[config.mk]
export PLATFORM = ihp-sg13g2
export DESIGN_NAME = if_fetch_stage_flat
export DESIGN_NICKNAME = d
export VERILOG_FILES = /design/src/rtl/if_fetch_stage_if.sv /design/src/rtl/if_fetch_stage.sv /design/src/flat_wrapper.sv
export SDC_FILE = /design/constraint.sdc
export NUM_CORES = 1
export LEC_CHECK = 0
export ABC_AREA = 1
export BUFFER_PORTS_ARGS = -buffer_cell sg13g2_buf_2
export CAP_MARGIN = 10
export CORE_UTILIZATION = 40
export DETAILED_ROUTE_END_ITERATION = 8
export GPL_ROUTABILITY_DRIVEN = 0
export PLACE_DENSITY = 0.67
export SYNTH_ARGS = -nofsm -noshare
export SYNTH_HDL_FRONTEND = slang
export SYNTH_SLANG_ARGS = --single-unit
[constraint.sdc]
create_clock -name clk -period 4.3 [get_ports clk]
set_input_delay 0.43 -clock clk [delete_from_list [all_inputs] [get_ports clk]]
set_output_delay 0.43 -clock clk [all_outputs]
set_load 0.03 [all_outputs]
[src/rtl/if_fetch_stage_if.sv]
// if_fetch_stage_if: bus between the fetch stage, the instruction memory and decode.
//   stall, flush, redirect_pc : pipeline control into fetch
//   imem_addr / imem_rdata    : synchronous instruction memory (1-cycle read latency)
//   inst_IF_ID, npc_IF_ID,
//   valid_IF_ID               : IF/ID slot presented to decode
// master = fetch stage, slave = its environment (memory + control + decode).
interface if_fetch_stage_if #(
    parameter int ISIZE = 32,
    parameter int DSIZE = 32
);
    logic             stall;
    logic             flush;
    logic [ISIZE-1:0] redirect_pc;
    logic [ISIZE-1:0] imem_addr;
    logic [DSIZE-1:0] imem_rdata;
    logic [DSIZE-1:0] inst_IF_ID;
    logic [ISIZE-1:0] npc_IF_ID;
    logic             valid_IF_ID;

    modport master (
        input  stall, flush, redirect_pc, imem_rdata,
        output imem_addr, inst_IF_ID, npc_IF_ID, valid_IF_ID
    );

    modport slave (
        output stall, flush, redirect_pc, imem_rdata,
        input  imem_addr, inst_IF_ID, npc_IF_ID, valid_IF_ID
    );
endinterface

[src/rtl/if_fetch_stage.sv]
// if_fetch_stage: instruction-fetch front end. Owns the PC, drives a synchronous
// instruction memory and presents instruction + PC+1 to decode. Word addressed.
// Ports:
//   clk          clock, rising edge
//   rst          asynchronous active-low reset
//   bus          if_fetch_stage_if.master (stall/flush/redirect, imem, IF/ID slot)
//   fetch_cnt    (IF_PERF_CNT_EN only) instructions accepted by decode, saturating
//   bubble_cnt   (IF_PERF_CNT_EN only) cycles with an empty IF/ID slot, saturating
// Build option: define IF_PERF_CNT_EN to add the two performance counters.
module if_fetch_stage #(
    parameter int               ISIZE    = 32,
    parameter int               DSIZE    = 32,
    parameter logic [ISIZE-1:0] RESET_PC = '0,
    parameter logic [DSIZE-1:0] NOP_INST = '0
) (
    input  logic                     clk,
    input  logic                     rst,
`ifdef IF_PERF_CNT_EN
    output logic [31:0]              fetch_cnt,
    output logic [31:0]              bubble_cnt,
`endif
    if_fetch_stage_if.master         bus
);

    logic [ISIZE-1:0] pc_q;     // next address to fetch
    logic [ISIZE-1:0] id_pc_q;  // address whose data is on imem_rdata now
    logic             id_vld_q; // IF/ID slot full

    // A stall re-reads the word already in the slot, so the memory output
    // itself holds the instruction and no skid buffer is needed.
    assign bus.imem_addr   = (bus.stall && !bus.flush) ? id_pc_q : pc_q;
    assign bus.inst_IF_ID  = id_vld_q ? bus.imem_rdata : NOP_INST;
    assign bus.npc_IF_ID   = id_pc_q + ISIZE'(1);
    assign bus.valid_IF_ID = id_vld_q;

    // Flush beats stall; stall freezes everything.
    always_ff @(posedge clk or negedge rst) begin
        if (!rst) begin
            pc_q     <= RESET_PC;
            id_pc_q  <= RESET_PC;
            id_vld_q <= 1'b0;
        end else if (bus.flush) begin
            pc_q     <= bus.redirect_pc;
            id_vld_q <= 1'b0;
        end else if (!bus.stall) begin
            id_pc_q  <= pc_q;
            pc_q     <= pc_q + ISIZE'(1);
            id_vld_q <= 1'b1;
        end
    end

`ifdef IF_PERF_CNT_EN
    // Out of reset, every edge with an empty slot is a bubble; an accepted
    // instruction is a full slot that decode does not stall.
    always_ff @(posedge clk or negedge rst) begin
        if (!rst) begin
            fetch_cnt  <= '0;
            bubble_cnt <= '0;
        end else begin
            if (id_vld_q && !bus.stall && fetch_cnt != '1)
                fetch_cnt <= fetch_cnt + 32'd1;
            if (!id_vld_q && bubble_cnt != '1)
                bubble_cnt <= bubble_cnt + 32'd1;
        end
    end
`endif

endmodule

[src/flat_wrapper.sv]
// flat-port wrapper written by rule: the top's interface ports become plain ports
module if_fetch_stage_flat 
#(
    parameter int               ISIZE    = 32,
    parameter int               DSIZE    = 32,
    parameter logic [ISIZE-1:0] RESET_PC = '0,
    parameter logic [DSIZE-1:0] NOP_INST = '0
)
  (clk, rst, bus_stall, bus_flush, bus_redirect_pc, bus_imem_rdata, bus_imem_addr, bus_inst_IF_ID, bus_npc_IF_ID, bus_valid_IF_ID);
  if_fetch_stage_if #(.ISIZE(ISIZE), .DSIZE(DSIZE)) bus_i ();
  input  logic clk;
  input  logic rst;
  input wire logic [$bits(bus_i.stall)-1:0] bus_stall;
  input wire logic [$bits(bus_i.flush)-1:0] bus_flush;
  input wire logic [$bits(bus_i.redirect_pc)-1:0] bus_redirect_pc;
  input wire logic [$bits(bus_i.imem_rdata)-1:0] bus_imem_rdata;
  output wire logic [$bits(bus_i.imem_addr)-1:0] bus_imem_addr;
  output wire logic [$bits(bus_i.inst_IF_ID)-1:0] bus_inst_IF_ID;
  output wire logic [$bits(bus_i.npc_IF_ID)-1:0] bus_npc_IF_ID;
  output wire logic [$bits(bus_i.valid_IF_ID)-1:0] bus_valid_IF_ID;
  assign bus_i.stall = bus_stall;
  assign bus_i.flush = bus_flush;
  assign bus_i.redirect_pc = bus_redirect_pc;
  assign bus_i.imem_rdata = bus_imem_rdata;
  assign bus_imem_addr = bus_i.imem_addr;
  assign bus_inst_IF_ID = bus_i.inst_IF_ID;
  assign bus_npc_IF_ID = bus_i.npc_IF_ID;
  assign bus_valid_IF_ID = bus_i.valid_IF_ID;
  if_fetch_stage #(.ISIZE(ISIZE), .DSIZE(DSIZE), .RESET_PC(RESET_PC), .NOP_INST(NOP_INST)) u_core (.clk(clk), .rst(rst), .bus(bus_i));
endmodule
==> out/qor.yml, run 1 <==
outcome:
  status: "complete, but fails checks"
  violations: "max-fanout violations"
placed_design:
  io_buffers: 164
  dp_hpwl_um: 15100
drt:
  vias: 4354
  avgViaCountPerCell: 5.59
  wire_per_inst_um: 23.6
  wl_metal2_um: 10800
  metal3_length_um: 7230
  first_pass_iters: 4
  postRouteAntennaNets: 0
  metal4_length_um: 281
  drc: 0
  routed_wl_um: 18300
  drt_iter0_markers: 192
sta:
  layout_min_cycle_time_ns: 3.73
  finalCritPeriodShare_pct: 86.8
  slew_headroom_pct: 86.2
  drv_fanout: 1
  tns_ns: 0
  worst_pin_slew_ns: 0.347
  finalMaxSlewViolations: 0
  finClkSkew_ns: 0.00355
  rsz0062_at_grt: "false"
  setup_viol: 0
  fmax_mhz: 268
  hold_viol_final: 0
final_layout:
  layout-drive-gt1-share_pct: 25.3
  area_growth_pct: 27.0
  num_antenna_cells: 0
  layout.nets: 834
critical_path:
  cp_num_buf_inv: 1
  worstPathMaxFanout: 4
  crit_type: "register to primary output"
  worstPathRequired_ns: 3.87
  max_stage_delay_ns: 0.23
  critPathArrivalTime_ns: 3.30
  cp-end-kind: "primary output"
  cp-start-kind: "register"
  crit_path_cell_trace: "nand2_1, nor2_1, nand2_1, nor2_1, nand2_1, nor2_1, nand2_1, nor2_1, nand2_1, nor2_2, nand2_1, nor2_1, nand3_1, nor2_1, nand2_1, nor2_1, nand2_1, nor4_2, nand3_1, nor3_2, nand3_1, xnor2_1, buf_2"
  cpMostUsedCell: "nand2_1"
  slowest_stage: "nor3_2"
  crit_family: "simple AND/OR/NAND/NOR gates"
cts:
  root_buffer: "buf_4"
  cts_tree: "built"
  htree_levels: 4
  postCtsSetupRepairBufs: 0
  cts_resized: 0
  cts_hold_buf: 0
  path_clk_slew_ns: 0.03
  clk_path_buf_depth: 2
  cts_buffers: 17
  cts.sinks: 65
  clk_latency_ns: 0.34
power_and_ir_drop:
  peakVddDrop_mv: 4.51
  p_leak_nw: 576
  power.total_mw: 1.81
  power-per-cell-area_nw_per_um2: 190
floorplan:
  die_w_um: 172
  ios: 165
  die_h_um: 172
  initial_utilization_pct: 41.5
  num_tap_cells: 0
  num_rows: 35
  coreArea_um2: 18000
  die_area_um2: 29500
logic_synthesis:
  syn-num-nets: 638
  yosys_warnings: 1
  synth_cells: 570
  avgSynthCellArea_um2: 13.1
  ys_seq_area_share_pct: 42.5
  ys_types: 23
  ys_ff_latch: 65
  syn_area_um2: 7490
global_routing:
  grt_max_degree: 17
  track_usage_pct: 8.39
  antenna_found_initial: 0
  grt_pass1_vias: 4398
  grt_pass1_wl_um: 28500
  grt-ovfl-total: 0
job:
  cap_viol_max_count: 0
hold_path:
  hold_class: "primary input to register"
==> cell usage after synthesis, drive strengths merged <==
| cell | n | area [um^2] |
|---|---|---|
| a21o | 2 | 25.4 |
| a21oi | 9 | 81.6 |
| a22oi | 30 | 325 |
| buf | 31 | 254 |
| dfrbpq | 65 | 3180 |
| dlygate4sd2 | 1 | 14.5 |
| inv | 96 | 526 |
| nand2 | 137 | 1010 |
| nand2b | 1 | 9.07 |
| nand3 | 23 | 209 |
| nand3b | 3 | 38.1 |
| nand4 | 5 | 54.4 |
| nor2 | 32 | 236 |
| nor3 | 14 | 192 |
| nor4 | 1 | 21.8 |
| o21ai | 79 | 717 |
| xnor2 | 40 | 581 |
| xor2 | 1 | 14.5 |
==> layer usage <==
metal   share of wire [%]  up-vias  global-route usage (%)
Metal4                1.5        0                  0.0616
Metal5                  0        -                       0
Metal1                  -     2274                       -
Metal2                 59     2013                    22.5
Metal3                 39       67                    12.1
==> worst reg2reg max path: stages, from the launching register on <==
cell	delay (ns)
dfrbpq_1	0.24
nand2_2	0.11
nor3_2	0.14
nand4_1	0.26
nor3_2	0.17
nand4_1	0.29
nor3_2	0.18
nand4_1	0.31
nor3_2	0.21
nand4_1	0.26
nor3_2	0.18
nand4_1	0.26
nor3_2	0.14
nor2_1	0.07
nand2_2	0.04
nand2_2	0.04
==> power by group <==
part,switching (mW),total [mW],internal (mW)
combinational,0.240,0.374,0.134
clock,0.190,0.481,0.291
sequential,0.0463,0.950,0.904
total,0.476,1.81,1.33
==> metrics by stage <==
step	utilization [%]	setup slack, ns	cell area (um^2)	hold slack [ns]	instances
CTS	52.7	0.556	9510	0.282	779
global route	52.7	0.0189	9510	0.266	779
floorplan	-	1.44	7490	0.278	570
finish	52.7	0.567	9510	0.290	779
global placement	50.1	0.979	9040	0.288	747
detailed placement	50.1	0.918	9040	0.290	747
==> cell usage in the layout (no fill, tap or decap) <==
| cell type | n |
|---|---|
| nor2_1 | 31 |
| nand3b_1 | 3 |
| buf_2 | 164 |
| nor2_2 | 1 |
| a21o_1 | 2 |
| inv_1 | 109 |
| nand4_1 | 5 |
| nor4_2 | 1 |
| a21oi_1 | 9 |
| dfrbpq_1 | 65 |
| inv_2 | 2 |
| buf_8 | 16 |
| nor3_1 | 5 |
| buf_4 | 1 |
| nand2b_1 | 1 |
| a22oi_1 | 30 |
| nand2_2 | 3 |
| nor3_2 | 9 |
| xnor2_1 | 40 |
| o21ai_1 | 79 |
| nand3_1 | 23 |
| nand2_1 | 134 |
| buf_1 | 45 |
| xor2_1 | 1 |
==> area by class of cell <==
| type | count | area (um^2) |
|---|---|---|
| clock buffers | 17 | 392 |
| clock inverters | 15 | 81.6 |
| fillers | 1097 | 8530 |
| inverters | 96 | 526 |
| multi-input cells | 377 | 3510 |
| flip-flops and latches | 65 | 3180 |
| repair buffers | 209 | 1810 |
==> flip-flops by register name, summed over array words and instances, names as in the netlist <==
| name | count |
|---|---|
| u_core.pc_q | 32 |
| u_core.id_pc_q | 32 |
| u_core.bus.valid_IF_ID | 1 |
==> kinds of logic (layout without fill, tap and decap cells) <==
group | Yosys count | in the layout | synth area share [%]
xor gates and xnor gates | 41 | 41 | 7.95
AOI/OAI and AO/OA | 120 | 120 | 15.3
and+or+nand+nor | 216 | 216 | 23.6
buffers and inverters | 128 | 337 | 10.6
DFF | 65 | 65 | 42.5
==> path summary, 6_finish.rpt <==
path,from,to,slack (ns),cells past startpoint
worst max-delay path,u_core.id_pc_q[0],bus_npc_IF_ID[31],0.57,23
worst min-delay path,bus_redirect_pc[15],u_core.pc_q[15],0.29,3
worst max register to register,u_core.pc_q[1],u_core.pc_q[30],1.31,15
worst min register to register,u_core.pc_q[12],u_core.id_pc_q[12],0.30,2
max in group asynchronous,rst,u_core.id_pc_q[26],2.98,5
min in group asynchronous,rst,u_core.pc_q[7],0.32,1
(Power assumes the default switching activity.)
==> inputs of run 2 (changes only) <==
--- a/config.mk
+++ b/config.mk
@@ -12,6 +12,7 @@
 export DETAILED_ROUTE_END_ITERATION = 8
 export GPL_ROUTABILITY_DRIVEN = 0
 export PLACE_DENSITY = 0.67
+export RECOVER_POWER = 25
 export SYNTH_ARGS = -nofsm -noshare
 export SYNTH_HDL_FRONTEND = slang
 export SYNTH_SLANG_ARGS = --single-unit
==> run 2 against run 1 <==
Net effect:
- the flow still finishes with violations (max-fanout violations)
- critical path depth unchanged
- clock power is essentially flat
- routed wire length about the same
- largest cell class unchanged
==> out/qor.yml, run 2 (synthesis gave the netlist of run 1 again) <==
final_layout:
  fin_cells: 779  # unchanged
  area_growth_pct: 26.9  # about the same
  filler_cell_count: 1097  # unchanged
  final_common_cell: "buf_2"
  post-route-util_pct: 52.7  # about the same
  layout.nets: 834  # unchanged
  num_antenna_cells: 0  # unchanged
  final_cell_mix: "162 x buf_2, 134 x nand2_1, 109 x inv_1"
  layout-drive-gt1-share_pct: 25.0  # -0.26 points
sta:
  finalMaxSlewViolations: 0  # unchanged
  tns_ns: 0  # unchanged
  rsz0062_at_grt: "false"
  finalCritPeriodShare_pct: 86.8  # about the same
  finClkSkew_ns: 0.00355  # +0.00000127 ns
  setup_viol: 0  # unchanged
  worst_pin_slew_ns: 0.349  # +0.00173 ns
  drv_fanout: 1  # unchanged
  slew_headroom_pct: 86.1  # about the same
  fmax_mhz: 268  # about the same
  hold_viol_final: 0  # unchanged
  layout_min_cycle_time_ns: 3.73  # -0.0000950 ns
floorplan:
  num_tap_cells: 0  # unchanged
  ios: 165  # unchanged
  num_rows: 35  # unchanged
  coreArea_um2: 18000  # unchanged
  die_w_um: 172  # unchanged
  die_area_um2: 29500  # unchanged
  initial_utilization_pct: 41.5  # unchanged
  die_h_um: 172  # unchanged
critical_path:
  cp-end-kind: "primary output"
  worstPathRequired_ns: 3.87  # about the same
  critPathArrivalTime_ns: 3.30  # about the same
  crit_type: "register to primary output"
  worstPathMaxFanout: 4  # unchanged
  cp-start-kind: "register"
  r2r_slack_ns: 1.31  # about the same
outcome:
  violations: "max-fanout violations"
  status: "complete, but fails checks"
cts:
  cts_tree: "built"
  root_buffer: "buf_4"
  cts_hold_buf: 0  # unchanged
  postCtsSetupRepairBufs: 0  # unchanged
  cts_buffers: 17  # unchanged
  cts_resized: 0  # unchanged
  clk_latency_ns: 0.34  # about the same
  path_clk_slew_ns: 0.03  # about the same
  cts.sinks: 65  # unchanged
  htree_levels: 4  # unchanged
  clk_path_buf_depth: 2  # unchanged
hold_path:
  hold_class: "primary input to register"
power_and_ir_drop:
  peakVddDrop_mv: 4.51  # about the same
  power-per-cell-area_nw_per_um2: 190  # about the same
  p_comb_share_pct: 20.7  # about the same
  switching_share_pct: 26.4  # about the same
  clkPwrFrac_pct: 26.6  # about the same
  p_leak_nw: 576  # about the same
  power_frac_seq_pct: 52.7  # about the same
  p_int_mw: 1.33  # about the same
  p_sw_mw: 0.476  # about the same
drt:
  wire_per_inst_um: 23.5  # about the same
  avgViaCountPerCell: 5.59  # about the same
  first_pass_iters: 4  # unchanged
  drt_iter0_markers: 191  # -0.52%
  routed_wl_um: 18300  # about the same
  vias: 4357  # +0.069%
  drc: 0  # unchanged
  postRouteAntennaNets: 0  # unchanged
global_routing:
  track_usage_pct: 8.39  # unchanged
  antenna_found_initial: 0  # unchanged
  grt_pass1_vias: 4398  # unchanged
  grt-ovfl-total: 0  # unchanged
  grt_pass1_wl_um: 28500  # unchanged
  grt_max_degree: 17  # unchanged
placed_design:
  dp_hpwl_um: 15100  # unchanged
  place_inst: 747  # unchanged
  io_buffers: 164  # unchanged
job:
  cap_viol_max_count: 0  # unchanged
==> run 2: worst max-delay path, stage by stage (launching register included) <==
cell      delay (ns)
dfrbpq_1        0.22
nand2_1         0.09
nor2_1          0.11
nand2_1         0.10
nor2_1          0.12
nand2_1         0.10
nor2_1          0.13
nand2_1         0.11
nor2_1          0.11
nand2_1         0.11
nor2_2          0.08
nand2_1         0.10
nor2_1          0.09
nand3_1         0.12
nor2_1          0.08
nand2_1         0.08
nor2_1          0.10
nand2_1         0.13
nor4_2          0.16
nand3_1         0.22
nor3_2          0.23
nand3_1         0.14
xnor2_1         0.12
buf_2           0.12
==> run 2: power groups by stage <==
stage | clock [mW] | sequential, mW | combinational, mW
2_1_floorplan | 0 | 0.944 | 0.241
3_3_place_gp | 0 | 0.955 | 0.372
3_5_place_dp | 0 | 0.957 | 0.376
4_1_cts | 0.489 | 0.950 | 0.379
5_1_grt | 0.520 | 0.957 | 0.408
6_report | 0.481 | 0.950 | 0.374
==> run 2: layer usage <==
layer / GRT usage (%) / vias to the layer above / wire, um
Metal1: - / 2274 / -
Metal2: 22.5 / 2016 / 10800
Metal3: 12.1 / 67 / 7240
Metal4: 0.0616 / 0 / 281
Metal5: 0 / - / 0
==> run 2: final timing paths <==
check,start,end,cells past startpoint
max,u_core.id_pc_q[0],bus_npc_IF_ID[31],23
min,bus_redirect_pc[15],u_core.pc_q[15],3
max reg2reg,u_core.pc_q[1],u_core.pc_q[30],15
min reg2reg,u_core.pc_q[12],u_core.id_pc_q[12],2
max in group asynchronous,rst,u_core.id_pc_q[26],5
min in group asynchronous,rst,u_core.pc_q[7],1
==> run 2: metrics by stage <==
step	cell area [um^2]	power, mW	setup slack (ns)	hold slack [ns]
6_report	9510	1.80	0.567	0.290
5_1_grt	9510	1.88	0.0189	0.266
4_1_cts	9510	1.82	0.556	0.282
3_5_place_dp	9040	1.33	0.918	0.290
3_3_place_gp	9040	1.33	0.979	0.288
2_1_floorplan	7490	1.18	1.44	0.278
==> run 2: layout make-up <==
type / count / area, um^2 / area share (%)
clock buffer: 17 / 392 / 4.12
clock inverter: 15 / 81.6 / 0.859
multi-input combinational: 377 / 3510 / 36.9
timing repair buffer: 209 / 1810 / 19.0
sequential: 65 / 3180 / 33.5
inverter: 96 / 526 / 5.54
==> inputs of run 3 (changes only) <==
--- a/config.mk
+++ b/config.mk
@@ -11,7 +11,7 @@
 export CORE_UTILIZATION = 40
 export DETAILED_ROUTE_END_ITERATION = 8
 export GPL_ROUTABILITY_DRIVEN = 0
-export PLACE_DENSITY = 0.67
+export PLACE_DENSITY_LB_ADDON = 0.1
 export RECOVER_POWER = 25
 export SYNTH_ARGS = -nofsm -noshare
 export SYNTH_HDL_FRONTEND = slang
==> run 3 against run 2 <==
Net effect:
- hold slack improved by 0.018 ns
- clock skew rose by 0.0018 ns
- clock power is essentially flat
- the flow still finishes with violations (max-fanout violations)
- total power about the same
- die area unchanged
- fmax grew 0.97%
- via count decreased by 1.6%
- first-iteration DRC count shrank 6.8%
- design area rose by 0.17%
- critical path type unchanged
- sequential power about the same
==> out/qor.yml, run 3 (synthesis gave the netlist of run 1 again) <==
global_routing:
  grt_util_metal3_pct: 14.2  # +2.1 points
  metal2_usage_pct: 19.6  # -2.9 points
  grt_max_degree: 17  # unchanged
  grt_pass1_vias: 4337  # -1.4%
  grt.busiest_layer: "Metal2"
  grt-ovfl-total: 0  # unchanged
  track_usage_pct: 8.32  # -0.061 points
  grt.metal4_usage_pct: 0  # -0.062 points
  antenna_found_initial: 0  # unchanged
  grt_pass1_wl_um: 28000  # -1.8%
sta:
  finalMaxSlewViolations: 0  # unchanged
  rsz0062_at_grt: "false"
  worst_pin_slew_ns: 0.290  # -0.0591 ns
  setup_viol: 0  # unchanged
  slew_headroom_pct: 88.4  # +2.4 points
  layout_min_cycle_time_ns: 3.70  # -0.0358 ns
  tns_ns: 0  # unchanged
  worst_slack_ns: 0.602  # +0.0358 ns
  hold_viol_final: 0  # unchanged
  finClkSkew_ns: 0.00531  # +0.00176 ns
  fmax_mhz: 270  # +0.97%
  drv_fanout: 1  # unchanged
  finalCritPeriodShare_pct: 86.0  # -0.83 points
critical_path:
  cp-end-kind: "primary output"
  cp-start-kind: "register"
  critPathArrivalTime_ns: 3.27  # -0.03 ns
  cpMostUsedCell: "nand2_1"
  cp-startpoint: "u_core.id_pc_q[0]"
  crit_path_cell_trace: "nand2_1, nor2_1, nand2_1, nor2_1, nand2_1, nor2_1, nand2_1, nor2_1, nand2_1, nor2_2, nand2_1, nor2_1, nand3_1, nor2_1, nand2_1, nor2_1, nand2_1, nor4_2, nand3_1, nor3_2, nand3_1, xnor2_1, buf_2"
  slowest_stage: "dfrbpq_1"
  worstPathMaxFanout: 4  # unchanged
  worst_r2r_endpoint: "u_core.pc_q[30]"
  crit_family: "simple AND/OR/NAND/NOR gates"
  worstPathRequired_ns: 3.87  # about the same
  r2r_cells: 16  # +1
  r2r_slack_ns: 1.32  # about the same
  reg2reg_from: "u_core.pc_q[0]"
  max_stage_delay_ns: 0.22  # about the same
  cp_num_buf_inv: 1  # unchanged
  worst-path-stages: 23  # unchanged
  crit_type: "register to primary output"
final_layout:
  final_common_cell: "buf_2"
  num_antenna_cells: 0  # unchanged
  final_cell_mix: "163 x buf_2, 134 x nand2_1, 109 x inv_1"
  layout-drive-gt1-share_pct: 25.1  # +0.064 points
  area_growth_pct: 27.1
  layout.nets: 836  # +0.24%
  post-route-util_pct: 52.8  # +0.091 points
cts:
  clk_path_buf_depth: 2  # unchanged
  cts_tree: "built"
  root_buffer: "buf_4"
  clk_latency_ns: 0.33  # about the same
  htree_levels: 4  # unchanged
  cts_resized: 0  # unchanged
  cts_buffers: 17  # unchanged
  cts.sinks: 65  # unchanged
  path_clk_slew_ns: 0.03  # about the same
  cts_hold_buf: 0  # unchanged
  postCtsSetupRepairBufs: 0  # unchanged
drt:
  postRouteAntennaNets: 0  # unchanged
  avgViaCountPerCell: 5.49  # -1.8%
  wire_per_inst_um: 23.4  # -0.83%
  vias: 4289  # -1.6%
  routed_wl_um: 18200  # -0.58%
  first_pass_iters: 4  # unchanged
  drc: 0  # unchanged
  drt_iter0_markers: 178  # -6.8%
placed_design:
  dp_hpwl_um: 15000  # -0.88%
  io_buffers: 164  # unchanged
  post-place-ws_ns: 0.906  # -0.0112 ns
floorplan:
  num_tap_cells: 0  # unchanged
  die_w_um: 172  # unchanged
  num_rows: 35  # unchanged
  initial_utilization_pct: 41.5  # unchanged
  ios: 165  # unchanged
  coreArea_um2: 18000  # unchanged
  die_h_um: 172  # unchanged
  die_area_um2: 29500  # unchanged
hold_path:
  hp-start: "u_core.pc_q[7]"
  hold_class: "register to register"
  worstHoldPathCells: 2  # -1
  worst_hold_path.endpoint: "u_core.id_pc_q[7]"
job:
  cap_viol_max_count: 0  # unchanged
outcome:
  violations: "max-fanout violations"
  status: "complete, but fails checks"
power_and_ir_drop:
  p_leak_nw: 571  # -0.91%
  power-per-cell-area_nw_per_um2: 189  # -0.24%
  peakVddDrop_mv: 3.51  # -22%
run 3: per-stage QoR:
stage / hold slack (ns) / power (mW) / cells / cell area [um^2]
after floorplan: 0.278 / 1.18 / 570 / 7490
after global placement: 0.289 / 1.33 / 749 / 9050
after detailed placement: 0.298 / 1.33 / 749 / 9050
after CTS: 0.288 / 1.82 / 781 / 9530
after global routing: 0.285 / 1.89 / 781 / 9520
final: 0.308 / 1.80 / 781 / 9520
run 3: how the worst max path moves through the flow:
stage                                    to  slack [ns]
after global routing      bus_npc_IF_ID[30]        0.08
after floorplan           bus_npc_IF_ID[25]        1.44
after CTS                 bus_npc_IF_ID[30]        0.55
after detailed placement  bus_npc_IF_ID[30]        0.91
final                     bus_npc_IF_ID[31]        0.60
after global placement    bus_npc_IF_ID[31]        1.02
run 3: where the power goes:
group	switching (mW)	total, mW	internal, mW
sequential	0.0469	0.951	0.904
clock	0.190	0.481	0.290
combinational	0.238	0.372	0.134
total	0.475	1.80	1.33
run 3: layout make-up:
class / instances / area (um^2)
Clock buffer: 17 / 392
Clock inverter: 15 / 81.6
Fill cell: 1117 / 8510
Inverter: 96 / 526
Multi-Input combinational cell: 377 / 3510
Sequential cell: 65 / 3180
Timing Repair Buffer: 211 / 1830
run 3: routing by layer:
| layer | share of wire [%] | routed length, um | vias to the layer above |
|---|---|---|---|
| Metal4 | 2.0 | 364 | 2 |
| Metal2 | 50 | 9150 | 1927 |
| Metal5 | 0.038 | 7 | - |
| Metal1 | - | - | 2291 |
| Metal3 | 48 | 8710 | 69 |
run 3: worst register-to-register path, stage delays in order, from the launching register on:
cell and delay [ns]:
dfrbpq_1 0.22, nand2_2 0.10, nor3_2 0.13, nand4_1 0.28
nor3_2 0.19, nand4_1 0.27, nor3_2 0.18, nand4_1 0.28
nor3_2 0.20, nand3_1 0.22, nor3_2 0.15, nand3_1 0.18
nor3_2 0.18, nand3_1 0.14, nand2_1 0.07, nand2_2 0.06
nand2_2 0.03
